[src/rtl/mips_bus_pkg.sv]
// Shared types and constants for the MIPS
// memory-bus arbiter.
package mips_bus_pkg;

  typedef enum logic [1:0] {
    IDLE,
    BUS,
    RDATA,
    DONE
  } state_e;

  typedef enum logic {
    PORT_I,
    PORT_D
  } port_e;

  localparam logic [3:0]  BE_WORD      = 4'hF;
  localparam logic [31:0] RESET_VECTOR = 32'hBFC00000;

  function automatic port_e other_port(
    input port_e p
  );
    return (p == PORT_I) ? PORT_D : PORT_I;
  endfunction

endpackage

[src/rtl/mips_bus_rr_pick.sv]
// Two-way round-robin choice between fetch
// and data requesters.
module mips_bus_rr_pick
  import mips_bus_pkg::*;
(
  input  logic  i_ireq,
  input  logic  i_dreq,
  input  port_e i_last,
  output logic  o_valid,
  output port_e o_pick
);

  // A tie goes to the port that did not win last.
  always_comb begin
    o_valid = i_ireq | i_dreq;
    o_pick  = PORT_I;
    unique case (1'b1)
      (i_ireq & i_dreq):
        o_pick = other_port(i_last);
      (!i_ireq & i_dreq):
        o_pick = PORT_D;
      default:
        o_pick = PORT_I;
    endcase
  end

endmodule

[src/rtl/mips_bus_arbiter.sv]
// Shares one Avalon-style bus between fetch and
// data ports, one transaction at a time.
module mips_bus_arbiter
  import mips_bus_pkg::*;
#(
  parameter int TIMEOUT = 256,
  parameter int CNT_W   = 9
) (
  input  logic        clk,
  input  logic        reset,
  input  logic        i_req,
  input  logic [31:0] i_addr,
  output logic [31:0] i_rdata,
  output logic        i_done,
  input  logic        d_req,
  input  logic        d_we,
  input  logic [31:0] d_addr,
  input  logic [31:0] d_wdata,
  input  logic [3:0]  d_byteenable,
  output logic [31:0] d_rdata,
  output logic        d_done,
  output logic [31:0] address,
  output logic        read,
  output logic        write,
  output logic [31:0] writedata,
  output logic [3:0]  byteenable,
  input  logic        waitrequest,
  input  logic [31:0] readdata,
  output logic        err,
  output logic        busy
);

  localparam bit LP_TO_EN = (TIMEOUT != 0);
  localparam logic [CNT_W-1:0] LP_TO_LAST =
    LP_TO_EN ? CNT_W'(TIMEOUT - 1) : '0;

  state_e           r_state;
  port_e            r_last;
  port_e            r_port;
  logic [CNT_W-1:0] r_cnt;
  logic [31:0]      r_address;
  logic             r_read;
  logic             r_write;
  logic [31:0]      r_wdata;
  logic [3:0]       r_be;
  logic [31:0]      r_i_rdata;
  logic [31:0]      r_d_rdata;
  logic             r_i_done;
  logic             r_d_done;
  logic             r_err;
  logic             r_busy;

  logic             w_gnt;
  port_e            w_pick;

  mips_bus_rr_pick u_pick (
    .i_ireq  (i_req),
    .i_dreq  (d_req),
    .i_last  (r_last),
    .o_valid (w_gnt),
    .o_pick  (w_pick)
  );

  // Transaction FSM with all outputs registered.
  always_ff @(posedge clk) begin
    if (!reset) begin
      r_state   <= IDLE;
      r_last    <= PORT_D;
      r_port    <= PORT_I;
      r_cnt     <= '0;
      r_address <= '0;
      r_read    <= 1'b0;
      r_write   <= 1'b0;
      r_wdata   <= '0;
      r_be      <= '0;
      r_i_rdata <= '0;
      r_d_rdata <= '0;
      r_i_done  <= 1'b0;
      r_d_done  <= 1'b0;
      r_err     <= 1'b0;
      r_busy    <= 1'b0;
    end else begin
      r_i_done <= 1'b0;
      r_d_done <= 1'b0;
      r_err    <= 1'b0;
      unique case (r_state)
        IDLE: begin
          if (w_gnt) begin
            r_port  <= w_pick;
            r_last  <= w_pick;
            r_cnt   <= '0;
            r_busy  <= 1'b1;
            r_state <= BUS;
            if (w_pick == PORT_I) begin
              r_address <= i_addr;
              r_read    <= 1'b1;
              r_write   <= 1'b0;
              r_wdata   <= '0;
              r_be      <= BE_WORD;
            end else begin
              r_address <= d_addr;
              r_read    <= !d_we;
              r_write   <= d_we;
              r_wdata   <= d_wdata;
              r_be      <= d_byteenable;
            end
          end
        end
        BUS: begin
          if (!waitrequest) begin
            r_address <= '0;
            r_read    <= 1'b0;
            r_write   <= 1'b0;
            r_wdata   <= '0;
            r_be      <= '0;
            if (r_read) begin
              r_state <= RDATA;
            end else begin
              r_state  <= DONE;
              r_i_done <= (r_port == PORT_I);
              r_d_done <= (r_port == PORT_D);
            end
          end else if (LP_TO_EN &&
                       r_cnt == LP_TO_LAST) begin
            r_address <= '0;
            r_read    <= 1'b0;
            r_write   <= 1'b0;
            r_wdata   <= '0;
            r_be      <= '0;
            r_err     <= 1'b1;
            r_state   <= DONE;
            r_i_done  <= (r_port == PORT_I);
            r_d_done  <= (r_port == PORT_D);
            if (r_read) begin
              if (r_port == PORT_I)
                r_i_rdata <= '0;
              else
                r_d_rdata <= '0;
            end
          end else begin
            r_cnt <= r_cnt + 1'b1;
          end
        end
        RDATA: begin
          if (r_port == PORT_I)
            r_i_rdata <= readdata;
          else
            r_d_rdata <= readdata;
          r_i_done <= (r_port == PORT_I);
          r_d_done <= (r_port == PORT_D);
          r_state  <= DONE;
        end
        DONE: begin
          r_busy  <= 1'b0;
          r_state <= IDLE;
        end
      endcase
    end
  end

  assign address    = r_address;
  assign read       = r_read;
  assign write      = r_write;
  assign writedata  = r_wdata;
  assign byteenable = r_be;
  assign i_rdata    = r_i_rdata;
  assign d_rdata    = r_d_rdata;
  assign i_done     = r_i_done;
  assign d_done     = r_d_done;
  assign err        = r_err;
  assign busy       = r_busy;

endmodule

[config.mk]
export PLATFORM = asap7
export DESIGN_NAME = mips_bus_arbiter
export DESIGN_NICKNAME = d
export VERILOG_FILES = /design/src/rtl/mips_bus_pkg.sv /design/src/rtl/mips_bus_rr_pick.sv /design/src/rtl/mips_bus_arbiter.sv
export SDC_FILE = /design/constraint.sdc
export NUM_CORES = 1
export LEC_CHECK = 0
export BUFFER_PORTS_ARGS = -buffer_cell BUFx2_ASAP7_75t_R
export CAP_MARGIN = 20
export CELL_PAD_IN_SITES_DETAIL_PLACEMENT = 1
export CELL_PAD_IN_SITES_GLOBAL_PLACEMENT = 1
export CORE_ASPECT_RATIO = 0.9
export CORE_MARGIN = 1
export CORE_UTILIZATION = 25
export CORNER = BC
export CTS_BUF_LIST = BUFx8_ASAP7_75t_R
export DETAILED_ROUTE_END_ITERATION = 10
export GPL_TIMING_DRIVEN = 0
export PLACE_DENSITY = 0.56
export SLEW_MARGIN = 5
export SYNTH_ARGS = -nofsm -noshare
export SYNTH_HDL_FRONTEND = slang
export SYNTH_SLANG_ARGS = --single-unit
[constraint.sdc]
# times in ps, capacitances in fF
create_clock -name clk -period 590 [get_ports clk]
set_input_delay 29.5 -clock clk [delete_from_list [all_inputs] [get_ports clk]]
set_output_delay 29.5 -clock clk [all_outputs]
set_load 5 [all_outputs]
[asap7_excerpts/config.mk]
# Excerpt of asap7/config.mk
# A value set with ?= is a default, which the design's own settings replace.
export DONT_USE_CELLS          = *x1p*_ASAP7* *xp*_ASAP7*
export DONT_USE_CELLS          += SDF* ICG*
export MIN_ROUTING_LAYER       ?= M2
export MIN_CLK_ROUTING_LAYER   ?= M4
export MAX_ROUTING_LAYER       ?= M7
[asap7_excerpts/tech.lef]
# Excerpt of asap7/lef/asap7_tech_1x_201209.lef
LAYER M2
  TYPE ROUTING ;
  DIRECTION HORIZONTAL ;
  WIDTH 0.018 ;
  PITCH 0.045 0.036 ;
END M2
LAYER M3
  TYPE ROUTING ;
  DIRECTION VERTICAL ;
  PITCH 0.036 ;
  WIDTH 0.018 ;
END M3
LAYER M4
  TYPE ROUTING ;
  DIRECTION HORIZONTAL ;
  PITCH 0.048 ;
  WIDTH 0.024 ;
END M4
LAYER M5
  TYPE ROUTING ;
  DIRECTION VERTICAL ;
  PITCH 0.048 ;
  WIDTH 0.024 ;
END M5
LAYER M6
  TYPE ROUTING ;
  DIRECTION HORIZONTAL ;
  PITCH 0.064 ;
  WIDTH 0.032 ;
END M6
LAYER M7
  TYPE ROUTING ;
  DIRECTION VERTICAL ;
  PITCH 0.064 ;
  WIDTH 0.032 ;
  TYPE ROUTING ;
  DIRECTION VERTICAL ;
END M7
# Excerpt of asap7/lef/asap7sc7p5t_28_R_1x_220121a.lef
SITE asap7sc7p5t
  CLASS CORE ;
  SIZE 0.054 BY 0.270 ;
END asap7sc7p5t
[asap7_excerpts/setRC.tcl]
# Excerpt of asap7/setRC.tcl
# kohm/um and fF/um, for estimates until the routed wires are extracted.
set_layer_rc -layer M2 -resistance 4.62311E-02 -capacitance 1.84542E-01
set_layer_rc -layer M3 -resistance 3.63251E-02 -capacitance 1.53955E-01
set_layer_rc -layer M4 -resistance 2.03083E-02 -capacitance 1.89434E-01
set_layer_rc -layer M5 -resistance 1.93005E-02 -capacitance 1.71593E-01
set_layer_rc -layer M6 -resistance 1.18619E-02 -capacitance 1.76146E-01
set_layer_rc -layer M7 -resistance 1.25311E-02 -capacitance 1.47030E-01
set_wire_rc -signal -resistance 3.23151E-02 -capacitance 1.73323E-01
set_wire_rc -clock -resistance 5.13971E-02 -capacitance 1.44549E-01
[asap7_excerpts/cells.lib]
/* Parts of the Liberty data used for synthesis and timing (excerpt, values as in the source). It
   holds, for a selection of cell families, the type with the most total area after synthesis of the
   first run. Some cells of the worst setup path after synthesis of the first run are included. Some
   of that path's arcs have their delay table, with only the index points near the path's slews and
   loads. Where several tables fit an arc's edges, the slowest sets its delay; tables that set no
   delay on this path are left out. The other tables are samples, cut to their first index points.
   All files have the units and conditions of the first. Everything else is left out. */
/* asap7/lib/NLDM/asap7sc7p5t_AO_RVT_FF_nldm_211120.lib.gz */
library (asap7sc7p5t_AO_RVT_FF_nldm_211120) {
  delay_model : table_lookup;
  capacitive_load_unit (1,ff);
  leakage_power_unit : "1pW";
  time_unit : "1ps";
  voltage_unit : "1V";
  nom_temperature : 0;
  nom_voltage : 0.77;
  operating_conditions (PVT_0P77V_0C) {
    process : 1;
    temperature : 0;
    voltage : 0.77;
  }
  lu_table_template (delay_template_7x7_x1) {
    variable_1 : input_net_transition;
    variable_2 : total_output_net_capacitance;
  }
  power_lut_template (power_template_7x7_x1) {
    variable_1 : input_transition_time;
    variable_2 : total_output_net_capacitance;
  }
  cell (AO221x1_ASAP7_75t_R) {
    area : 0.1458;
    pin (Y) {
      direction : output;
      function : "(A1 * A2) + (B1 * B2) + (C)";
      max_capacitance : 46.08;
      timing () {
        related_pin : "B2";
        timing_sense : positive_unate;
        timing_type : combinational;
        when : "(A1 * !A2 * B1 * !C)";
        cell_fall (delay_template_7x7_x1) {
          index_1 ("10, 20");
          index_2 ("0.72, 1.44");
          values ( \
            "20.8026, 23.3764", \
            "23.7469, 26.3068" \
          );
        }
      }
    }
    pin (A1) {
      direction : input;
      capacitance : 0.524398;
      rise_capacitance : 0.51688;
      fall_capacitance : 0.524398;
    }
    pin (A2) {
      direction : input;
      capacitance : 0.490212;
      rise_capacitance : 0.487368;
      fall_capacitance : 0.490212;
    }
    pin (B1) {
      direction : input;
      capacitance : 0.570435;
      rise_capacitance : 0.570421;
      fall_capacitance : 0.570435;
    }
    pin (B2) {
      direction : input;
      capacitance : 0.537586;
      rise_capacitance : 0.537586;
      fall_capacitance : 0.532511;
    }
    pin (C) {
      direction : input;
      capacitance : 0.534412;
      rise_capacitance : 0.526688;
      fall_capacitance : 0.534412;
    }
  }
  cell (AO32x1_ASAP7_75t_R) {
    area : 0.11664;
    leakage_power () {
      value : 81.0493;
    }
    pin (Y) {
      direction : output;
      function : "(A1 * A2 * A3) + (B1 * B2)";
      max_capacitance : 46.08;
      internal_power () {
        related_pin : "B2";
        when : "(!A1 * !A2 * !A3 * B1)";
        rise_power (power_template_7x7_x1) {
          index_1 ("5, 10");
          index_2 ("0.72, 1.44");
          values ( \
            "0.130127, 0.134861", \
            "0.126424, 0.130827" \
          );
        }
      }
    }
    pin (A1) {
      direction : input;
      capacitance : 0.555933;
      rise_capacitance : 0.551033;
      fall_capacitance : 0.555933;
    }
    pin (A2) {
      direction : input;
      capacitance : 0.469737;
      rise_capacitance : 0.469737;
      fall_capacitance : 0.466388;
    }
    pin (A3) {
      direction : input;
      capacitance : 0.517448;
      rise_capacitance : 0.517448;
      fall_capacitance : 0.513832;
    }
    pin (B1) {
      direction : input;
      capacitance : 0.485909;
      rise_capacitance : 0.485159;
      fall_capacitance : 0.485909;
    }
    pin (B2) {
      direction : input;
      capacitance : 0.443089;
      rise_capacitance : 0.443089;
      fall_capacitance : 0.437955;
    }
  }
}
/* asap7/lib/NLDM/asap7sc7p5t_INVBUF_RVT_FF_nldm_220122.lib.gz */
library (asap7sc7p5t_INVBUF_RVT_FF_nldm_211120) {
  lu_table_template (delay_template_7x7_x1) {
    variable_1 : input_net_transition;
    variable_2 : total_output_net_capacitance;
  }
  cell (BUFx6f_ASAP7_75t_R) {
    area : 0.1458;
    pin (Y) {
      direction : output;
      function : "A";
      max_capacitance : 184.32;
      timing () {
        related_pin : "A";
        timing_sense : positive_unate;
        timing_type : combinational;
        cell_fall (delay_template_7x7_x1) {
          index_1 ("5, 10, 20");
          index_2 ("2.88, 5.76, 11.52");
          values ( \
            "11.6621, 13.293, 16.0337", \
            "13.3651, 14.9841, 17.745", \
            "16.4406, 18.0847, 20.795" \
          );
        }
      }
    }
    pin (A) {
      direction : input;
      capacitance : 1.33316;
      rise_capacitance : 1.33316;
      fall_capacitance : 1.32962;
    }
  }
  cell (INVx1_ASAP7_75t_R) {
    area : 0.04374;
    leakage_power () {
      value : 32.6162;
    }
    pin (Y) {
      direction : output;
      function : "!A";
      max_capacitance : 46.08;
    }
    pin (A) {
      direction : input;
      capacitance : 0.683716;
      rise_capacitance : 0.683678;
      fall_capacitance : 0.683716;
    }
  }
}
/* asap7/lib/NLDM/asap7sc7p5t_SIMPLE_RVT_FF_nldm_211120.lib.gz */
library (asap7sc7p5t_SIMPLE_RVT_FF_nldm_250407) {
  lu_table_template (delay_template_7x7) {
    variable_1 : input_net_transition;
    variable_2 : total_output_net_capacitance;
  }
  cell (OR5x1_ASAP7_75t_R) {
    area : 0.11664;
    pin (Y) {
      direction : output;
      function : "(A) + (B) + (C) + (D) + (E)";
      max_capacitance : 46.08;
      timing () {
        related_pin : "A";
        timing_sense : positive_unate;
        timing_type : combinational;
        cell_fall (delay_template_7x7) {
          index_1 ("10, 20, 40");
          index_2 ("2.88, 5.76");
          values ( \
            "34.1527, 42.6577", \
            "36.6507, 45.1517", \
            "41.723, 50.2192" \
          );
        }
      }
      timing () {
        related_pin : "E";
        timing_sense : positive_unate;
        timing_type : combinational;
        cell_fall (delay_template_7x7) {
          index_1 ("20, 40");
          index_2 ("0.72, 1.44, 2.88");
          values ( \
            "33.7983, 36.968, 42.1233", \
            "36.176, 39.3605, 44.5211" \
          );
        }
      }
    }
    pin (A) {
      direction : input;
      capacitance : 0.56734;
      rise_capacitance : 0.56734;
      fall_capacitance : 0.565436;
    }
    pin (B) {
      direction : input;
      capacitance : 0.522478;
      rise_capacitance : 0.511084;
      fall_capacitance : 0.522478;
    }
    pin (C) {
      direction : input;
      capacitance : 0.520474;
      rise_capacitance : 0.508527;
      fall_capacitance : 0.520474;
    }
    pin (D) {
      direction : input;
      capacitance : 0.52088;
      rise_capacitance : 0.508005;
      fall_capacitance : 0.52088;
    }
    pin (E) {
      direction : input;
      capacitance : 0.561649;
      rise_capacitance : 0.547954;
      fall_capacitance : 0.561649;
    }
  }
}
/* asap7/lib/NLDM/asap7sc7p5t_SEQ_RVT_FF_nldm_220123.lib */
library (asap7sc7p5t_SEQ_RVT_FF_nldm_220123) {
  lu_table_template (delay_template_7x7) {
    variable_1 : input_net_transition;
    variable_2 : total_output_net_capacitance;
  }
  power_lut_template (passive_power_template_7x1) {
    variable_1 : input_transition_time;
  }
  cell (DFFHQNx1_ASAP7_75t_R) {
    area : 0.2916;
    leakage_power () {
      value : 150.698;
    }
    pin (QN) {
      direction : output;
      function : "IQN";
      max_capacitance : 46.08;
      timing () {
        related_pin : "CLK";
        timing_sense : non_unate;
        timing_type : rising_edge;
        cell_fall (delay_template_7x7) {
          index_1 ("5, 10");
          index_2 ("1.44, 2.88, 5.76");
          values ( \
            "35.789, 41.5655, 50.4255", \
            "37.3171, 43.095, 51.954" \
          );
        }
      }
    }
    pin (CLK) {
      direction : input;
      capacitance : 0.52201;
      rise_capacitance : 0.517449;
      fall_capacitance : 0.52201;
      internal_power () {
        when : "(!D * !QN)";
        fall_power (passive_power_template_7x1) {
          index_1 ("5, 10");
          values ( \
            "0.729938, 0.724046" \
          );
        }
      }
    }
    pin (D) {
      direction : input;
      capacitance : 0.62135;
      rise_capacitance : 0.62135;
      fall_capacitance : 0.619256;
    }
    ff (IQN,IQNN) {
      clocked_on : "CLK";
      next_state : "!D";
    }
  }
}
# Use of the excerpt's cells after synthesis of the first run
# synth_cells_by_type
lib_cell	n	area_um2
DFFHQNx1	151	44.032
AO32x1	105	12.247
INVx1	155	6.780
BUFx6f	5	0.729
OR5x1	2	0.233
AO221x1	1	0.146
other types (19)	290	25.938
all cells	709	90.104

# Worst setup path after synthesis of the first run, arc by arc
# OpenSTA, ideal clock, no wires.
# synth_launch
path_kind	reg2reg
launch_clock_arrival_ps	0.0
# synth_arcs
lib_cell	pins	edges	input_slew_ps	fanout	load_cap_fF	arc_delay_ps
DFFHQNx1	CLK to QN	rise to fall	0.0	6	3.74	42.7
OR5x1	A to Y	fall to fall	28.8	6	4.04	42.3
OR5x1	E to Y	fall to fall	28.2	1	0.69	34.7
BUFx3	A to Y	fall to fall	11.4	7	5.76	18.5
AO221x1	B2 to Y	fall to fall	12.8	1	1.33	23.8
BUFx6f	A to Y	fall to fall	11.8	7	7.40	16.3
BUFx6f	A to Y	fall to fall	9.8	10	5.38	14.7
AO33x2	A3 to Y	fall to fall	8.0	1	0.62	29.5
# synth_capture
arrival_time_ps	222.5
required_ps	579.9
path_slack_ps	357.4

==> results of run 1 <==
critical path: cells and delay by family (launching register included):
kind                   cells  cell delay [ps]
AND/OR/NAND/NOR            4              123
buffers and inverters      2               47
AO/OA/AOI/OAI              1               16
flip-flops                 1               49
cells in the mapped netlist (all sizes together), types with 3 or more instances:
| cell | instances |
|---|---|
| NAND2 | 10 |
| NOR2 | 3 |
| AO32 | 105 |
| DFFHQN | 151 |
| OA211 | 4 |
| OA21 | 42 |
| AND3 | 41 |
| AO21 | 43 |
| BUF | 56 |
| AND2 | 73 |
| AND4 | 3 |
| INV | 155 |
| OR2 | 8 |
where the power goes:
group / internal (mW) / leakage, nW / total (mW) / switching [mW]
Clock: 0.152 / 3.92 / 0.335 / 0.184
Combinational: 0.108 / 50.8 / 0.244 / 0.136
Sequential: 0.424 / 24.7 / 0.432 / 0.00761
Total: 0.684 / 79.4 / 1.01 / 0.328
worst paths after layout:
path / start / slack (ps) / to / depth (start not counted)
hold / removal: d_wdata[15] / 3 / writedata[15] / 3
setup / recovery: r_cnt[0] / 342 / address[3] / 7
hold reg to reg: r_cnt[8] / 35 / err / 1
setup reg to reg: r_cnt[0] / 342 / address[3] / 7
flip-flops by register name, indices dropped and copies added (netlist names):
name	cells
address	32
d_rdata	32
i_rdata	32
writedata	32
r_cnt	9
byteenable	4
r_state	2
busy	1
d_done	1
err	1
i_done	1
r_last	1
r_port	1
read	1
write	1
layout make-up:
cell class / instances / area, um2
buffer: 56 / 4.59
inverter: 155 / 6.78
sequential: 151 / 44.0
clock inverter: 15 / 2.86
timing repair buffer: 351 / 25.6
clock buffer: 17 / 2.97
tap: 132 / 3.85
fill: 2199 / 231
multi-input combinational: 347 / 34.7
cell families after synthesis:
logic type             Yosys count  share of synthesized area
AO/OA/AOI/OAI                  200                      0.239
flip-flops                     151                      0.489
buffers and inverters          211                      0.126
AND/OR/NAND/NOR                147                      0.146
layer usage:
layer  global-route usage  vias to the layer above
M6                      0                        0
M1                      -                     3155
M3                  0.133                      494
M5                 0.0302                        2
M4                 0.0446                      155
M7                      0                        -
M2                  0.174                     4221
repair_timing:
action                     CTS  global route
hold buffers                76             0
resized for setup            0             0
hold endpoints to repair    98             0
setup endpoints to repair    0             0
stage by stage:
| stage | area [um2] | power [mW] | instances | setup WS, ps | util |
|---|---|---|---|---|---|
| after floorplan | 90.1 | 0.609 | 709 | 357 | - |
| after global placement | 114 | 0.681 | 1116 | 336 | 0.320 |
| after detailed placement | 114 | 0.681 | 1116 | 337 | 0.320 |
| final | 125 | 1.01 | 1224 | 342 | 0.352 |
| after global routing | 125 | 1.04 | 1224 | 332 | 0.352 |
| after CTS | 125 | 1.02 | 1224 | 341 | 0.352 |
==> results_dict.tcl, run 1 <==
set metrics [dict create \
    outcome "finished clean" \
    fmax_ghz 4.03 \
    synthCells 709 \
    drtPass1Iterations 4 \
    fin_tns_setup_ps 0 \
    synth-seq-area-share 0.489 \
    syn_area_um2 90.1 \
    die_area_um2 440 \
    cts_root_buf "BUFx8" \
    fin_crit_sh 0.420 \
    cp_slowest_cell "DFFHQNx1" \
    yosysTopAreaCell "DFFHQNx1" \
    clk_pin_slew_ps 16 \
    hp-class "in -> reg" \
    track_usage 0.0770 \
    relSlewSlack 0.836 \
    grt_pass1_wl_um 4280 \
    synth_warnings 1 \
    cts_buffers 17 \
    vias 8027 \
    hpwl_um 2090 \
    die_x_um 22.0 \
    grt_max_degree 17 \
    grt_overflow 0 \
    crit_top_cell "OR5x1" \
    synth.distinct_cells 25 \
    route.m4.wl_um 340 \
    post_drt_wl_per_cell_um 2.32 \
    grt_pass1_vias 7788 \
    antenna_cells 0 \
    maxCapViolations 0 \
    critPathMaxFanout 10 \
    worstPathCellList "OR5x1 -> OR5x1 -> BUFx3 -> NAND2x1 -> AND3x1 -> BUFx2 -> AO21x1" \
    fin_hold_ws_ps 2.96 \
    path_class "reg -> reg" \
    clock_latency_ps 49 \
    final_nets 1217 \
    cts-htree-levels 4 \
    rows 66 \
    routedLengthm2_um 1180 \
    die_y_um 20.0 \
    cp.arrival_ps 288 \
    synthArstFlopShare 0 \
    drc 0 \
    initial_utilization 0.253 \
    slew_viol_final 0 \
    synthTopCellsByArea "DFFHQNx1 49%, AO32x1 14%, INVx1 7.5%" \
    routed-wl-m3_um 1150 \
    synth_ff_type "DFFHQNx1" \
    cts_tree "built" \
    routed_via_density 6.56 \
    gp_congestion 0.549 \
    finalCriticalPeriod_ps 248 \
    setup_violations 0 \
    clock_path_buffers 2 \
    ios 276 \
    ys_ff_latch 151 \
    clock_sinks 151 \
    hold_violations 0 \
    cts_setup_buffers 0 \
    fin_worst_skew_ps 3.48 \
    netlist.area_leader.share 0.489 \
    antenna_left 0 \
    crit_path_start_kind "register" \
    worst_pin_slew_ps 52.5 \
    synth_area_per_cell_um2 0.127 \
    final_common_cell "BUFx2" \
    crit_path_end_kind "register" \
    crit_path_max_incr_delay_ps 49 \
    io_buffers 275 \
    syn-num-nets 847 \
    worstPathRequired_ps 630 \
    p_leak_nw 79.4 \
    rsz0062_at_grt "no" \
    layout_common_cells "392 x BUFx2, 155 x INVx1, 151 x DFFHQNx1" \
    area_growth_pct 39.1 \
    drive_gt1_frac 0.522 \
    ir_drop_mv 2.04 \
    wl_um 2840 \
    core_um2 356 \
    power_density_nw_per_um2 8070 \
    drt_iter0_drc 143 \
]
No activity file was read; power rests on OpenSTA's default activity.
==> run 2: changes to the inputs <==
Settings changed: PLACE_DENSITY 0.56 to 0.58.
Clock period 590 ps to 210 ps, I/O delays scaled along.
==> results_dict.tcl, run 2 (synthesis gave the netlist of run 1 again) <==
set metrics [dict create \
    hold_violations 0 \
    ios 276 \
    gp_congestion 0.550 \
    post_drt_wl_per_cell_um 2.21 \
    clock_latency_ps 50 \
    fin_crit_sh 1.05 \
    wl_um 3130 \
    ir_drop_mv 6.16 \
    crit_path_end_kind "register" \
    hpwl_um 2090 \
    cts_tree "built" \
    p_leak_nw 89.2 \
    postLayoutCoreUtil 0.391 \
    track_usage 0.0814 \
    rows 66 \
    r2r-start "r_cnt[0]" \
    power.total_mw 2.88 \
    clock_sinks 151 \
    grt_overflow 0 \
    min-delay-start "i_addr[30]" \
    initial_utilization 0.253 \
    core_um2 356 \
    rsz0062_at_grt "yes" \
    path_class "reg -> reg" \
    grt.m3_usage 0.145 \
    rrSetupSlack_ps -10 \
    grt_pass1_wl_um 4520 \
    violations "negative setup slack" \
    vias 8864 \
    clk_pin_slew_ps 14 \
    layout_common_cells "576 x BUFx2, 155 x INVx1, 151 x DFFHQNx1" \
    crit_family "simple AND/OR/NAND/NOR gates" \
    relSlewSlack 0.827 \
    cts-htree-levels 4 \
    antenna_cells 0 \
    cts_buffers 17 \
    die_area_um2 440 \
    slew_viol_final 0 \
    drtPass1Iterations 5 \
    finalCriticalPeriod_ps 220 \
    timing.final.ws_setup_ps -10.3 \
    io_buffers 275 \
    busiest_layer "M2" \
    drive_gt1_frac 0.596 \
    final_nets 1413 \
    cp_slowest_cell "OR5x1" \
    drt_iter0_drc 180 \
    critPathMaxFanout 10 \
    fin_worst_skew_ps 4.02 \
    routed_via_density 6.25 \
    power_density_nw_per_um2 20700 \
    grt_use_m2 0.182 \
    worst_r2r_endpoint "d_rdata[21]" \
    die_x_um 22.0 \
    holdPathStages 4 \
    gr-usage-m4 0.0436 \
    worst-path-buf-inv 1 \
    cp.arrival_ps 266 \
    fmax_ghz 4.54 \
    r2r.worst_path.cells 6 \
    outcome "finished, violations left" \
    crit_path_start_kind "register" \
    area_growth_pct 54.5 \
    worstPathCellList "OR5x1 -> OR5x1 -> OA21x2 -> AO21x2 -> BUFx6f -> AO32x1" \
    hp-class "in -> reg" \
    drc 0 \
    antenna_left 0 \
    maxCapViolations 0 \
    crit_path_max_incr_delay_ps 44 \
    final_common_cell "BUFx2" \
    clock_path_buffers 2 \
    setup_violations 128 \
    min_to "address[30]" \
    grt_pass1_vias 8480 \
    worst_pin_slew_ps 55.4 \
    die_y_um 20.0 \
    grt_max_degree 17 \
    worstPathRequired_ps 256 \
    fin_tns_setup_ps -867 \
    cts_root_buf "BUFx8" \
    crit_top_cell "OR5x1" \
    dp_slack_ps -41.0 \
]
-- run 2: worst max path at each step --
| stage | start | endpoint | slack [ps] | depth (start not counted) |
|---|---|---|---|---|
| 4_1_cts | r_cnt[2] | write | -15 | 7 |
| 3_3_place_gp | r_cnt[0] | write | -40 | 7 |
| 5_1_grt | r_cnt[3] | d_rdata[11] | -15 | 6 |
| 6_report | r_cnt[0] | d_rdata[21] | -10 | 6 |
| 2_1_floorplan | r_cnt[0] | write | -22 | 7 |
| 3_5_place_dp | r_cnt[0] | write | -41 | 7 |
-- run 2: layout make-up --
cell class / instances / area [um2]
Multi-Input combinational cell: 347 / 34.7
Fill cell: 2377 / 217
Buffer: 55 / 4.91
Inverter: 155 / 6.81
Clock buffer: 17 / 2.97
Timing Repair Buffer: 548 / 40.2
Tap cell: 132 / 3.85
Clock inverter: 14 / 1.66
Sequential cell: 151 / 44.0
-- run 2: layer usage --
layer  wire length (um)  vias up  part of all wire
M3                 1370      526              0.44
M1                    -     3546                 -
M5                  153        0             0.049
M6                    0        0                 0
M2                 1260     4636              0.40
M4                  349      156              0.11
M7                    0        -                 0
-- run 2: tightest hold or removal path: stages --
cell and delay (ps):
BUFx2 10, AND2x2 13, OA21x2 16, AO21x1 14
-- run 2: power by group --
group / internal, mW / switching [mW] / total (mW)
logic: 0.379 / 0.413 / 0.792
registers: 1.19 / 0.0210 / 1.22
clock network: 0.408 / 0.469 / 0.877
total: 1.98 / 0.903 / 2.88
-- run 2: metrics by stage --
stage               instances  hold slack (ps)  cell area, um2
CTS                      1386            -7.71             137
global placement         1116             24.9             114
detailed placement       1116             25.1             114
global route             1419            0.128             139
finish                   1419             3.60             139
floorplan                 709             13.1            90.5
-- run 2: timing repair --
action / in CTS / in global routing
endpoints found under the setup margin: 140 / 138
setup buffers: 6 / 0
pin swaps: 3 / 2
hold endpoints to repair: 136 / 30
resized for setup: 5 / 6
hold buffers: 232 / 32
cloned: 1 / 2
==> run 3: changes to the inputs <==
Settings changed: CORE_UTILIZATION 25 to 35, PLACE_DENSITY 0.58 to 0.77, SETUP_SLACK_MARGIN from default to 15.0.
==> results_dict.tcl, run 3 (synthesis gave the netlist of run 1 again) <==
set metrics [dict create \
    outcome "finished, violations left" \
    violations "negative setup slack" \
    clock_latency_ps 50 \
    layout_common_cells "566 x BUFx2, 154 x INVx1, 151 x DFFHQNx1" \
    die_area_um2 326 \
    finalCriticalPeriod_ps 225 \
    ios 276 \
    maxCapViolations 0 \
    placed_area_um2 114 \
    clock_sinks 151 \
    cp.arrival_ps 271 \
    cts_root_buf "BUFx8" \
    final_area_um2 140 \
    antenna_cells 0 \
    drc 0 \
    drive_gt1_frac 0.595 \
    track_usage 0.116 \
    hpwl_um 1920 \
    postLayoutCoreUtil 0.551 \
    grt_max_degree 19 \
    ir_drop_mv 6.17 \
    power_density_nw_per_um2 21500 \
    post_drt_wl_per_cell_um 2.32 \
    vias 9095 \
    gp_congestion 0.563 \
    rsz0062_at_grt "yes" \
    worstPathRequired_ps 256 \
    initial_utilization 0.354 \
    die_y_um 17.2 \
    dp_slack_ps -38.3 \
    rows 56 \
    setup_violations 142 \
    relSlewSlack 0.839 \
    core_um2 255 \
    wl_um 3230 \
    fin_tns_setup_ps -1502 \
    antenna_left 0 \
    fmax_ghz 4.45 \
    cts-htree-levels 4 \
    crit_path_start_kind "register" \
    grt_pass1_vias 8976 \
    fin_worst_skew_ps 4.55 \
    drtPass1Iterations 4 \
    grt_overflow 0 \
    final_common_cell "BUFx2" \
    worst_pin_slew_ps 51.4 \
    path_class "reg -> reg" \
    final_nets 1406 \
    cts_tree "built" \
    timing.final.ws_setup_ps -14.9 \
    grt_pass1_wl_um 4820 \
    hold_violations 0 \
    critPathMaxFanout 10 \
    p_leak_nw 90.0 \
    clk_pin_slew_ps 17 \
    cts_buffers 17 \
    die_x_um 18.9 \
    routed_via_density 6.53 \
    hp-class "in -> reg" \
    crit_path_end_kind "register" \
    slew_viol_final 0 \
    area_growth_pct 55.8 \
    clock_path_buffers 2 \
    io_buffers 275 \
    fin_crit_sh 1.07 \
    drt_iter0_drc 172 \
]
run 3: final cells by class:
type                            count  area (um2)
Sequential cell                   151        44.0
Timing Repair Buffer              540        39.7
Clock buffer                       17        2.97
Multi-Input combinational cell    347        34.8
Fill cell                        1926         114
Clock inverter                     15        3.82
Buffer                             56        5.03
Tap cell                          112        3.27
Inverter                          155        6.79
run 3: power breakdown:
| group | internal, mW | switching [mW] | total [mW] |
|---|---|---|---|
| clock network | 0.449 | 0.565 | 1.01 |
| registers | 1.19 | 0.0227 | 1.21 |
| logic | 0.374 | 0.415 | 0.788 |
| total | 2.02 | 1.00 | 3.02 |
run 3: critical path, stage by stage (launching register included):
cell and delay [ps]:
DFFHQNx1 45, OR5x1 34, OR5x1 34, BUFx3 17
AO221x1 23, BUFx6f 17, BUFx6f 17, AND3x1 15
AO21x1 16
run 3: final timing paths:
path,start,to,slack (ps),cells past startpoint
max,r_cnt[1],address[5],-15,8
min,i_req,busy,2,3
max reg2reg,r_cnt[1],address[5],-15,8
min reg2reg,r_cnt[8],err,35,1
run 3: what timing repair did:
action                                  CTS  global route
pin swaps                                 2             3
resized for setup                         1            11
setup buffers                             4             4
gates cloned                              0             3
hold endpoints to repair                120            23
endpoints found under the setup margin  145           145
hold buffers                            224            30
run 3: layer usage:
layer	part of all wire	GRT usage	vias up	routed length [um]
M1	-	-	3533	-
M2	0.36	0.238	4740	1170
M3	0.48	0.235	657	1550
M4	0.11	0.0554	163	357
M5	0.046	0.0403	2	149
M6	0	0	0	0
M7	0	0	-	0
run 3: stage by stage:
step | hold WS [ps] | std cells | power (mW)
global placement | 24.8 | 1096 | 1.91
global route | -0.0278 | 1393 | 3.09
detailed placement | 25.0 | 1096 | 1.91
finish | 1.71 | 1393 | 3.02
floorplan | 13.1 | 709 | 1.72
CTS | 0.00134 | 1356 | 2.99
